### src/rtl/branch_pred_ctrl.sv
// Branch predictor controller: direct-mapped tagged table of targets and
// saturating counters. Registered one-cycle lookup for fetch, table update
// and registered redirect on mispredict from EX-stage resolution.
// Optional macro BP_STATS_EN adds saturating branch/mispredict counters.
module branch_pred_ctrl #(
    parameter int ENTRIES = 16,
    parameter int CTR_W   = 2
) (
    input  logic        clk,
    input  logic        reset_n,
    input  logic        f_valid,
    input  logic [31:0] f_pc,
    output logic        p_valid,
    output logic        p_taken,
    output logic [31:0] p_target,
    input  logic        r_valid,
    input  logic [31:0] r_pc,
    input  logic        r_is_branch,
    input  logic        r_taken,
    input  logic [31:0] r_target,
    input  logic        r_pred_taken,
    input  logic [31:0] r_pred_target,
    output logic        redirect,
    output logic [31:0] redirect_pc
`ifdef BP_STATS_EN
    ,
    output logic [31:0] stat_branches,
    output logic [31:0] stat_mispredicts
`endif
);

    localparam int IW = $clog2(ENTRIES);
    localparam int TW = 30 - IW;
    localparam logic [CTR_W-1:0] CTR_MAX     = {CTR_W{1'b1}};
    localparam logic [CTR_W-1:0] CTR_WEAK_NT = {1'b0, {(CTR_W-1){1'b1}}};
    localparam logic [CTR_W-1:0] CTR_WEAK_T  = {1'b1, {(CTR_W-1){1'b0}}};

    logic          tbl_valid  [ENTRIES];
    logic [TW-1:0] tbl_tag    [ENTRIES];
    logic [31:0]   tbl_target [ENTRIES];
    logic [CTR_W-1:0] tbl_ctr [ENTRIES];

    // Saturating step of a prediction counter toward taken or not-taken.
    function automatic logic [CTR_W-1:0] ctr_step(input logic [CTR_W-1:0] c, input logic up);
        if (up) return (c == CTR_MAX) ? c : c + 1'b1;
        else    return (c == '0) ? c : c - 1'b1;
    endfunction

    // Saturating 32-bit event counter increment.
    function automatic logic [31:0] sat_inc32(input logic [31:0] c, input logic en);
        return (en && c != 32'hFFFF_FFFF) ? c + 32'd1 : c;
    endfunction

    logic [IW-1:0] f_idx;
    logic [TW-1:0] f_tag;
    logic          f_hit;
    logic          f_taken;
    logic [IW-1:0] r_idx;
    logic [TW-1:0] r_tag;
    logic          r_hit;
    logic          act_taken;
    logic          mispredict;
    logic [31:0]   fix_pc;

    assign f_idx   = f_pc[IW+1:2];
    assign f_tag   = f_pc[31:IW+2];
    assign f_hit   = tbl_valid[f_idx] && (tbl_tag[f_idx] == f_tag);
    assign f_taken = f_hit && tbl_ctr[f_idx][CTR_W-1];

    assign r_idx = r_pc[IW+1:2];
    assign r_tag = r_pc[31:IW+2];
    assign r_hit = tbl_valid[r_idx] && (tbl_tag[r_idx] == r_tag);

    // A non-branch is treated as actually not-taken, so a taken prediction on it mispredicts.
    assign act_taken  = r_is_branch && r_taken;
    assign mispredict = r_valid && ((act_taken != r_pred_taken) ||
                                    (act_taken && r_pred_taken && (r_target != r_pred_target)));
    assign fix_pc     = act_taken ? r_target : r_pc + 32'd4;

    // Lookup stage: register prediction from pre-update table contents.
    always_ff @(posedge clk or negedge reset_n) begin
        if (!reset_n) begin
            p_valid  <= 1'b0;
            p_taken  <= 1'b0;
            p_target <= 32'd0;
        end else begin
            p_valid  <= f_valid;
            p_taken  <= f_valid && f_taken;
            p_target <= !f_valid ? 32'd0 : (f_taken ? tbl_target[f_idx] : f_pc + 32'd4);
        end
    end

    // Redirect: one-cycle pulse per mispredict; the pc holds its last value otherwise.
    always_ff @(posedge clk or negedge reset_n) begin
        if (!reset_n) begin
            redirect    <= 1'b0;
            redirect_pc <= 32'd0;
        end else begin
            redirect <= mispredict;
            if (mispredict) redirect_pc <= fix_pc;
        end
    end

    // Table control state: valid bits and counters (allocate, train, invalidate aliases).
    always_ff @(posedge clk or negedge reset_n) begin
        if (!reset_n) begin
            for (int i = 0; i < ENTRIES; i++) begin
                tbl_valid[i] <= 1'b0;
                tbl_ctr[i]   <= CTR_WEAK_NT;
            end
        end else if (r_valid) begin
            if (r_is_branch) begin
                if (r_hit) begin
                    tbl_ctr[r_idx] <= ctr_step(tbl_ctr[r_idx], r_taken);
                end else if (r_taken) begin
                    tbl_valid[r_idx] <= 1'b1;
                    tbl_ctr[r_idx]   <= CTR_WEAK_T;
                end
            end else if (r_hit) begin
                tbl_valid[r_idx] <= 1'b0;
            end
        end
    end

    // Table data: tag and target written by taken branches (hit retrains target, miss allocates).
    always_ff @(posedge clk) begin
        if (r_valid && r_is_branch && r_taken) begin
            tbl_tag[r_idx]    <= r_tag;
            tbl_target[r_idx] <= r_target;
        end
    end

`ifdef BP_STATS_EN
    // Statistics: resolved branches and mispredicts, saturating.
    always_ff @(posedge clk or negedge reset_n) begin
        if (!reset_n) begin
            stat_branches    <= 32'd0;
            stat_mispredicts <= 32'd0;
        end else begin
            stat_branches    <= sat_inc32(stat_branches, r_valid && r_is_branch);
            stat_mispredicts <= sat_inc32(stat_mispredicts, mispredict);
        end
    end
`else
    // Statistics hardware absent in this build; keep the helper referenced.
    logic [31:0] unused_stat;
    assign unused_stat = sat_inc32(32'd0, 1'b0);
`endif

endmodule

### config.mk
export PLATFORM = asap7
export DESIGN_NAME = branch_pred_ctrl
export DESIGN_NICKNAME = d
export VERILOG_FILES = /design/src/rtl/branch_pred_ctrl.sv
export SDC_FILE = /design/constraint.sdc
export NUM_CORES = 1
export LEC_CHECK = 0
export BUFFER_PORTS_ARGS = -buffer_cell BUFx2_ASAP7_75t_R
export CORE_MARGIN = 2
export CORE_UTILIZATION = 40
export CORNER = BC
export CTS_CLUSTER_DIAMETER = 50
export DETAILED_ROUTE_END_ITERATION = 10
export HOLD_SLACK_MARGIN = 15.0
export PLACE_DENSITY = 0.58
export SLEW_MARGIN = 10
export SYNTH_ARGS = -nofsm -noshare
export SYNTH_HDL_FRONTEND = slang
export SYNTH_SLANG_ARGS = --single-unit
export TNS_END_PERCENT = 50
### constraint.sdc
# times in ps, capacitances in fF
create_clock -name clk -period 450 [get_ports clk]
set_input_delay 45 -clock clk [delete_from_list [all_inputs] [get_ports clk]]
set_output_delay 45 -clock clk [all_outputs]
set_load 5 [all_outputs]
==> reports/metrics.cfg, run 1 <==
[run_status]
status=finished, final reports clean

[drt]
wl_per_cell_microns=3.48
ant_nets=0
dr.pass1.iters=7
vias=64916
wl_m4_mm=3.09
wl_mm=26.3
m3_length_mm=12.2
wl_m2_mm=10.3
drcViolationCount=0
viasPerCell=8.59
drt_iter0_drc=1791

[critical_path]
worstPathCellList=NAND2x1, OA211x2, OA33x2, NAND2x1, XNOR2x2, OR4x1, OR5x1, OR4x1, BUFx6f, OR3x1, OA211x2, BUFx2
reg2reg_from=tbl_tag[14][21]
worstPathArrival_ps=459
crit_family=simple AND/OR/NAND/NOR gates
rr_endpoint=p_target[10]
cpPeakStageDelay_ps=48
crit_buf_inv=2
r2r_setup_slack_ps=61
worstPathRequired_ps=520
crit_fanout=32
endpoint_kind=flip-flop
cp_slowest_cell=DFFHQNx1
rr_worst_depth=12
start_kind=flip-flop
worstSetupPathType=flip-flop to flip-flop

[clock_network]
clock-sinks=1043
cts_htree_levels=2
cts-buffers-inserted=57
postCtsSetupBuffers=0
clk_pin_slew_ps=21
cts-resized-gates=0
clock_latency_ps=87
clockBufferDepth=3
root_buffer=BUFx16f
cts_tree=done

[synthesis]
synth_seq_area_share=0.376
synth_comb_area_leader=compound AO/OA/AOI/OAI gates
ys_ff_latch=1043
ys.flop_type=DFFHQNx1
avgSynthCellArea_sq_um=0.121
syn_inst=6904
synthAdderAreaFrac=0.000314
synthXorXnorAreaFrac=0.0165
synthesis.area_sq_um=836
ys_warn_count=1
synth_cell_types=45
synth_compound_area_frac=0.264
synth-simple-area-share=0.252
ys_async_sr_fraction=0.110

[timing]
fin_setup_tns_ps=0
maxSlewHeadroom=0.185
final_max_slew_viol_count=0
skew_ps=15.8
setup_viol=0
fmax_ghz=2.57
worst_pin_slew_ps=261
rsz0062_at_grt=no
finalHoldViolations=0
min_period_ps=389
fin_crit_sh=0.865

[final_layout]
final_nets=7223
drive_gt1_frac=0.272
antennaDiodeCount=0
area_delta_synth_final_pct=7.16
layout_commonest_cell=AO21x1
final_cell_mix=AO21x1 (1131), DFFHQNx1 (928), NOR2x1 (875)
fin_util=0.433

[floorplan]
dieArea_sq_um=2470
core.rowCount=168
core_area_sq_um=2070
start_util=0.404
die-height_microns=49.7
die_w_microns=49.7
pin_count=202

[hold_path]
whs_endpoint=tbl_target[2][3]
hold-path-cell-count=5
min_path_type=input pin to flip-flop
min_from=r_target[3]

[global_routing]
first_global_vias=53448
grt_util_all_layers=0.121
grt-ovfl-total=0
grt_max_degree=112
grt_first_pass_wirelength_mm=36.3

[pwr]
p_per_area_nw_per_um2=12500
leakage_uw=0.551
ir_drop_mv=5.17

[placed_design]
portBuffers=201
gp_congestion=0.621
dp.final_hpwl_mm=17.2

[job]
max_cap_violations=0

==> per-layer routing <==
metal / global-route usage / part of all wire / vias to the layer above
M6: 0.000222 / 0.00019 / 0
M4: 0.0338 / 0.12 / 345
M2: 0.297 / 0.39 / 36764
M7: 0 / 0 / -
M5: 0.0205 / 0.025 / 8
M1: - / - / 23449
M3: 0.239 / 0.46 / 4350
==> power by group <==
part           switching (uW)  internal [uW]  leakage, uW
sequential                579           4470        0.146
combinational            1270           1550        0.373
clock                    1380           1980       0.0319
total                    3230           8000        0.551
==> through the flow <==
step                      area (sq um)  power (uW)  instances  worst slack [ps]  hold slack (ps)
after global placement             844        7870       7190              30.0             40.0
final                              896       11200       7558              61.0             24.1
after global routing               896       11500       7558              64.0             21.0
after floorplan                    841        7500       7018              66.1             19.2
after CTS                          895       11200       7556              70.2             15.0
after detailed placement           844        7870       7190              28.5             41.6
==> Yosys cell counts, types with 2 or more instances <==
cell type	count	area, sq um
AO21x1	1131	98.9
DFFHQNx1	928	271
NOR2x1	875	76.5
NAND2x1	706	61.8
OA211x2	665	77.6
BUFx2	625	45.6
INVx1	613	26.8
OR3x1	288	25.2
AND2x2	178	15.6
AND3x1	124	10.8
DFFASRHQNx1	115	43.6
OA21x2	104	10.6
OAI21x1	62	7.23
OR2x2	56	4.90
XNOR2x2	46	7.38
XOR2x2	39	6.25
OR4x1	38	3.88
AND4x1	37	3.78
AOI21x1	35	4.08
BUFx3	31	2.71
AO22x1	29	3.81
OA33x2	29	4.23
AOI211x1	20	3.50
NAND3x1	18	2.89
AO211x2	17	3.97
AO32x1	15	1.75
AO221x1	13	1.90
OAI22x1	11	1.60
AND5x1	10	1.17
NOR3x1	10	1.60
OR5x1	9	1.05
AND5x2	5	1.46
AO33x2	3	0.437
AOI22x1	3	0.437
AOI221x1	2	0.408
BUFx4f	2	0.233
BUFx6f	2	0.292
MAJx2	2	0.262
OA31x2	2	0.437
==> worst max path at each step <==
stage,startpoint,end,cells after the start
after floorplan,f_pc[3],p_target[27],14
after global placement,f_pc[2],p_target[30],13
after detailed placement,f_pc[2],p_target[3],13
after CTS,tbl_tag[14][21],p_target[10],12
after global routing,tbl_tag[14][21],p_target[10],12
final,tbl_tag[14][21],p_target[10],12
==> registers in the layout, indices dropped and copies added, names as in the netlist <==
| name | cells |
|---|---|
| tbl_target | 512 |
| tbl_tag | 416 |
| p_target | 32 |
| redirect_pc | 32 |
| p_valid | 1 |
| redirect | 1 |
| p_taken | 1 |
| tbl_valid | 16 |
| tbl_ctr | 32 |
==> cells by family (layout without fill, tap and decap cells) <==
family,count (synthesis),count (layout)
buffers and inverters,1274,1393
xor gates and xnor gates,86,86
AOI/OAI and AO/OA,2142,2142
adders and majority gates,2,2
and+or+nand+nor,2356,2356
DFF,1043,1043
other,1,115
==> layout make-up <==
class                      count  area (sq um)
clock buffer                  82          29.1
clock inverter                26          3.28
fill                       10197          1170
inverter                     614          27.0
multi-input combinational   4586           447
sequential                  1043           314
tap                          421          12.3
tie                          115          5.03
timing repair buffer         671          57.9
==> timing repair <==
| item | 4_1_cts | 5_1_grt |
|---|---|---|
| endpoints found under the setup margin | 0 | 0 |
| hold buffers | 258 | 0 |
| hold endpoints to repair | 1009 | 0 |
==> worst register-to-register path: stages, from the launching register on <==
cell      delay [ps]
DFFHQNx1          48
NAND2x1            8
OA211x2           26
OA33x2            30
NAND2x1           14
XNOR2x2           28
OR4x1             32
OR5x1             44
OR4x1             40
BUFx6f            25
OR3x1             36
OA211x2           25
BUFx2             14
No activity file was read; power rests on OpenSTA's default activity.
==> run 2, diff against run 1 <==
==> constraint.sdc (replaced) <==
# times in ps, capacitances in fF
create_clock -name clk -period 390 [get_ports clk]
set_input_delay 39 -clock clk [delete_from_list [all_inputs] [get_ports clk]]
set_output_delay 39 -clock clk [all_outputs]
set_load 5 [all_outputs]
==> reports/metrics.cfg, run 2 (synthesized netlist as in run 1, its figures left out) <==
[critical_path]
reg2reg_from=tbl_tag[15][21]
r2r_setup_slack_ps=18
worstSetupPathType=input pin to flip-flop
endpoint_kind=flip-flop
crit_buf_inv=6
worstPathRequired_ps=452
start_kind=input pin
crit_fanout=36
cpPeakStageDelay_ps=57
rr_endpoint=p_target[10]
crit_family=buffers and inverters
worstPathCellList=BUFx8, INVx3, BUFx6f, OA211x2, OR3x1, NAND2x1, XNOR2x2, OA31x2, OR4x1, OR4x1, INVx1, BUFx6f, OA211x2, BUFx2
cp_slowest_cell=OA211x2
rr_worst_depth=12
worstPathArrival_ps=448

[global_routing]
globalRoutem3Util=0.246
grt_max_degree=103
use_m4=0.0396
grt_util_all_layers=0.122
grt-ovfl-total=0
grt_first_pass_wirelength_mm=36.6
first_global_vias=54360
grtUsagem2=0.287
busiest_layer=M2

[timing]
maxSlewHeadroom=-0.0481
rsz0062_at_grt=no
final_max_slew_viol_count=37
fmax_ghz=2.59
worst_pin_slew_ps=335
min_period_ps=385
fin_crit_sh=0.988
setup_viol=0
skew_ps=15.2
finalHoldViolations=0

[hold_path]
min_path_type=input pin to flip-flop
hold-path-cell-count=6
min_from=r_pred_taken
whs_endpoint=redirect_pc[0]

[final_layout]
largest_register_ffs=512
top_regs=tbl_target x512, tbl_tag x416
layout_commonest_cell=AO21x1
design_area_sq_um=914
final_nets=7415
final_cell_mix=AO21x1 (1131), DFFHQNx1 (928), NOR2x1 (875)
largest_register=tbl_target
drive_gt1_frac=0.291
antennaDiodeCount=0
area_delta_synth_final_pct=9.35

[drt]
viasPerCell=8.48
vias=65712
ant_nets=0
drt_iter0_drc=1876
dr.pass1.iters=5
wl_mm=26.4
wl_per_cell_microns=3.40
drcViolationCount=0

[floorplan]
core.rowCount=168
die-height_microns=49.7
pin_count=202
dieArea_sq_um=2470
die_w_microns=49.7
start_util=0.404
core_area_sq_um=2070

[clock_network]
clk_pin_slew_ps=15
cts_htree_levels=2
root_buffer=BUFx16f
clockBufferDepth=3
postCtsSetupBuffers=0
cts-resized-gates=0
clock_latency_ps=90
cts-buffers-inserted=56
cts_tree=done
clock-sinks=1043

[placed_design]
place_area_sq_um=860
dp.final_hpwl_mm=17.7
portBuffers=201
gp_congestion=0.625

[run_status]
status=finished, violations left
violations=max-slew violations

[pwr]
swShare=0.287
p_per_area_nw_per_um2=14300
p_seq_frac=0.447
ir_drop_mv=7.61
p_sw_uw=3740
power_frac_clock=0.297
leakage_uw=0.568
internal_power_uw=9290
power_uw=13000
comb_power_share=0.255

[job]
max_cap_violations=0

## run 2: changes by cell type in the layout (fill, tap and decap cells not counted), moves of 2 or more
| cell | previous run | this run |
|---|---|---|
| BUFx2 | 464 | 506 |
| BUFx24 | 59 | 56 |
| INVx5 | 8 | 5 |
| BUFx12 | 3 | 7 |
| BUFx3 | 128 | 242 |
| BUFx6f | 82 | 121 |
| BUFx16f | 7 | 5 |
| INVx3 | 12 | 8 |
## run 2: timing repair
item,CTS,global route
endpoints found under the setup margin,0,0
hold endpoints to repair,1021,0
hold buffers,300,0
## run 2: power groups by stage
stage / Sequential, uW / Clock [uW] / Combinational [uW]
global route: 5870 / 4000 / 3460
finish: 5830 / 3880 / 3330
global placement: 5950 / 0 / 3180
CTS: 5840 / 3890 / 3300
floorplan: 5890 / 0 / 2770
detailed placement: 5950 / 0 / 3190
## run 2: tightest hold or removal path, cell delays in order
cell	delay, ps
BUFx2	10
BUFx2	14
OA21x2	19
AO21x1	15
OA21x2	11
BUFx2	12
## run 2: final cells by class
cell class                 count  area (sq um)
timing repair buffer         864          76.0
fill                       10295          1160
clock buffer                  86          29.2
clock inverter                19          3.46
sequential                  1043           314
tap                          421          12.3
inverter                     614          27.0
tie                          115          5.03
multi-input combinational   4586           447
## run 2: routing by layer
metal / up-vias / wire length, microns
M1: 23830 / -
M2: 36942 / 9900
M3: 4544 / 12500
M4: 378 / 3290
M5: 12 / 651
M6: 6 / 2
M7: - / 7
## run 2: how the worst max path moves through the flow
stage | depth (start not counted) | end | from | slack, ps
finish | 14 | p_target[10] | f_pc[2] | 5
global route | 12 | p_target[10] | tbl_tag[15][21] | 14
CTS | 12 | p_target[16] | tbl_tag[14][24] | 23
detailed placement | 13 | p_target[30] | f_pc[2] | -14
global placement | 12 | p_target[5] | f_pc[3] | -15
floorplan | 14 | p_target[27] | f_pc[3] | 12
## run 2: metrics by stage
step / worst slack, ps / instances / TNS (ps) / util / hold WS (ps)
5_1_grt: 14.2 / 7748 / 0 / 0.442 / 20.2
3_5_place_dp: -14.4 / 7343 / -358 / 0.415 / 40.2
4_1_cts: 23.4 / 7748 / 0 / 0.442 / 15.0
6_report: 4.55 / 7748 / 0 / 0.442 / 25.3
2_1_floorplan: 12.1 / 7018 / 0 / - / 13.2
3_3_place_gp: -15.2 / 7343 / -269 / 0.415 / 40.0
==> run 3, diff against run 2 <==
--- a/config.mk
+++ b/config.mk
@@ -9,10 +9,11 @@
 export CORE_MARGIN = 2
 export CORE_UTILIZATION = 40
 export CORNER = BC
-export CTS_CLUSTER_DIAMETER = 50
+export CTS_CLUSTER_DIAMETER = 15
 export DETAILED_ROUTE_END_ITERATION = 10
 export HOLD_SLACK_MARGIN = 15.0
 export PLACE_DENSITY = 0.58
+export REMOVE_ABC_BUFFERS = 1
 export SLEW_MARGIN = 10
 export SYNTH_ARGS = -nofsm -noshare
 export SYNTH_HDL_FRONTEND = slang
==> reports/metrics.cfg, run 3 (synthesized netlist as in run 1, its figures left out) <==
[timing]
setup_viol=0
fin_crit_sh=0.963
finalHoldViolations=0
fin_setup_tns_ps=0
worst_pin_slew_ps=254
skew_ps=10.3
final_max_slew_viol_count=0
rsz0062_at_grt=no
holdWs_ps=28.2
maxSlewHeadroom=0.207
fmax_ghz=2.66
min_period_ps=375

[drt]
vias=66252
wl_mm=26.8
drcViolationCount=0
drt_iter0_drc=1889
wl_per_cell_microns=3.45
ant_nets=0
dr.pass1.iters=6
viasPerCell=8.51

[final_layout]
fillers=10376
design_area_sq_um=919
fin_util=0.444
top_regs=tbl_target x512, tbl_tag x416
antennaDiodeCount=0
largest_register=tbl_target
largest_register_ffs=512
layout_commonest_cell=AO21x1
drive_gt1_frac=0.295
multiInputGateArea_sq_um=447
final_nets=7454
area_delta_synth_final_pct=9.88
final_cell_mix=AO21x1 (1131), DFFHQNx1 (928), NOR2x1 (875)
ff_latch_area_sq_um=314

[placed_design]
gp_congestion=0.621
portBuffers=201
place_area_sq_um=866
dp.final_hpwl_mm=18.1

[critical_path]
critical_path_depth=13
r2r_setup_slack_ps=15
crit_family=simple AND/OR/NAND/NOR gates
worstPathArrival_ps=448
crit_buf_inv=3
rr_worst_depth=13
start_kind=flip-flop
worstPathRequired_ps=463
endpoint_kind=flip-flop
cpPeakStageDelay_ps=50
worstPathCellList=NAND2x1, OA211x2, OA33x2, NAND2x1, XNOR2x2, OR4x1, OR5x1, OR4x1, BUFx6f, BUFx6f, OR3x1, OA211x2, BUFx2
crit_fanout=20
worstSetupPathType=flip-flop to flip-flop
cp_slowest_cell=DFFHQNx1

[floorplan]
start_util=0.404
core.rowCount=168
pin_count=202
die_w_microns=49.7
core_area_sq_um=2070
die-height_microns=49.7
dieArea_sq_um=2470

[clock_network]
root_buffer=BUFx16f
postCtsHoldBufs=278
postCtsSetupBuffers=0
cts-buffers-inserted=57
cts-resized-gates=0
clockBufferDepth=3
cts_tree=done
clock-sinks=1043
clock_latency_ps=83
cts_htree_levels=2
clk_pin_slew_ps=16

[pwr]
swShare=0.288
leakage_uw=0.573
comb_power_share=0.255
p_per_area_nw_per_um2=14200
ir_drop_mv=6.55
p_seq_frac=0.449
internal_power_uw=9260
p_sw_uw=3750
power_frac_clock=0.296

[hold_path]
min_path_type=input pin to flip-flop
hold-path-cell-count=5

[global_routing]
grt-ovfl-total=0
grt_util_all_layers=0.124
grt_first_pass_wirelength_mm=37.0
grt_max_degree=105
first_global_vias=54521

[run_status]
status=finished, final reports clean

[job]
max_cap_violations=0

run 3: cell types whose count changed in the layout (fill, tap and decap cells not counted), sizes merged:
cell,change
CKINVDC,+2
INV,+3
BUF,+36
run 3: final timing paths:
check,startpoint,to
hold reg to reg,redirect_pc[2],redirect_pc[2]
min in group asynchronous,reset_n,tbl_valid[0]
setup / recovery,tbl_tag[15][21],p_target[0]
setup reg to reg,tbl_tag[15][21],p_target[0]
max in group asynchronous,reset_n,tbl_ctr[10]
hold / removal,r_pc[8],tbl_tag[1][2]
run 3: tightest hold or removal path: stages:
cell	delay, ps
BUFx2	10
BUFx2	18
BUFx2	24
AND3x1	14
AO21x1	12
run 3: layout make-up:
type / instances / share of cell area
tie cells: 115 / 0.00548
clock inverters: 24 / 0.00443
multi-input cells: 4586 / 0.487
inverters: 614 / 0.0294
clock buffers: 84 / 0.0312
flip-flops and latches: 1043 / 0.342
well taps: 421 / 0.0134
repair buffers: 902 / 0.0874
run 3: routing by layer:
metal / global-route usage / vias to the layer above / wire [microns]
M1: - / 23910 / -
M6: 0 / 0 / 3
M3: 0.249 / 4588 / 12700
M4: 0.0383 / 414 / 3320
M5: 0.0216 / 6 / 691
M7: 0 / - / 0
M2: 0.294 / 37334 / 10200
run 3: power by group through the flow:
stage | Clock [uW] | Combinational [uW] | Sequential (uW)
floorplan | 0 | 2560 | 5880
global placement | 0 | 3180 | 5960
detailed placement | 0 | 3200 | 5960
CTS | 3860 | 3290 | 5840
global route | 3980 | 3450 | 5880
finish | 3850 | 3320 | 5840
run 3: metrics by stage:
step | power [uW] | setup WS (ps) | instances
global route | 13300 | 10.7 | 7789
floorplan | 8450 | -257 | 6358
global placement | 9150 | -20.6 | 7403
finish | 13000 | 14.6 | 7789
CTS | 13000 | 24.4 | 7789
detailed placement | 9160 | -20.3 | 7403
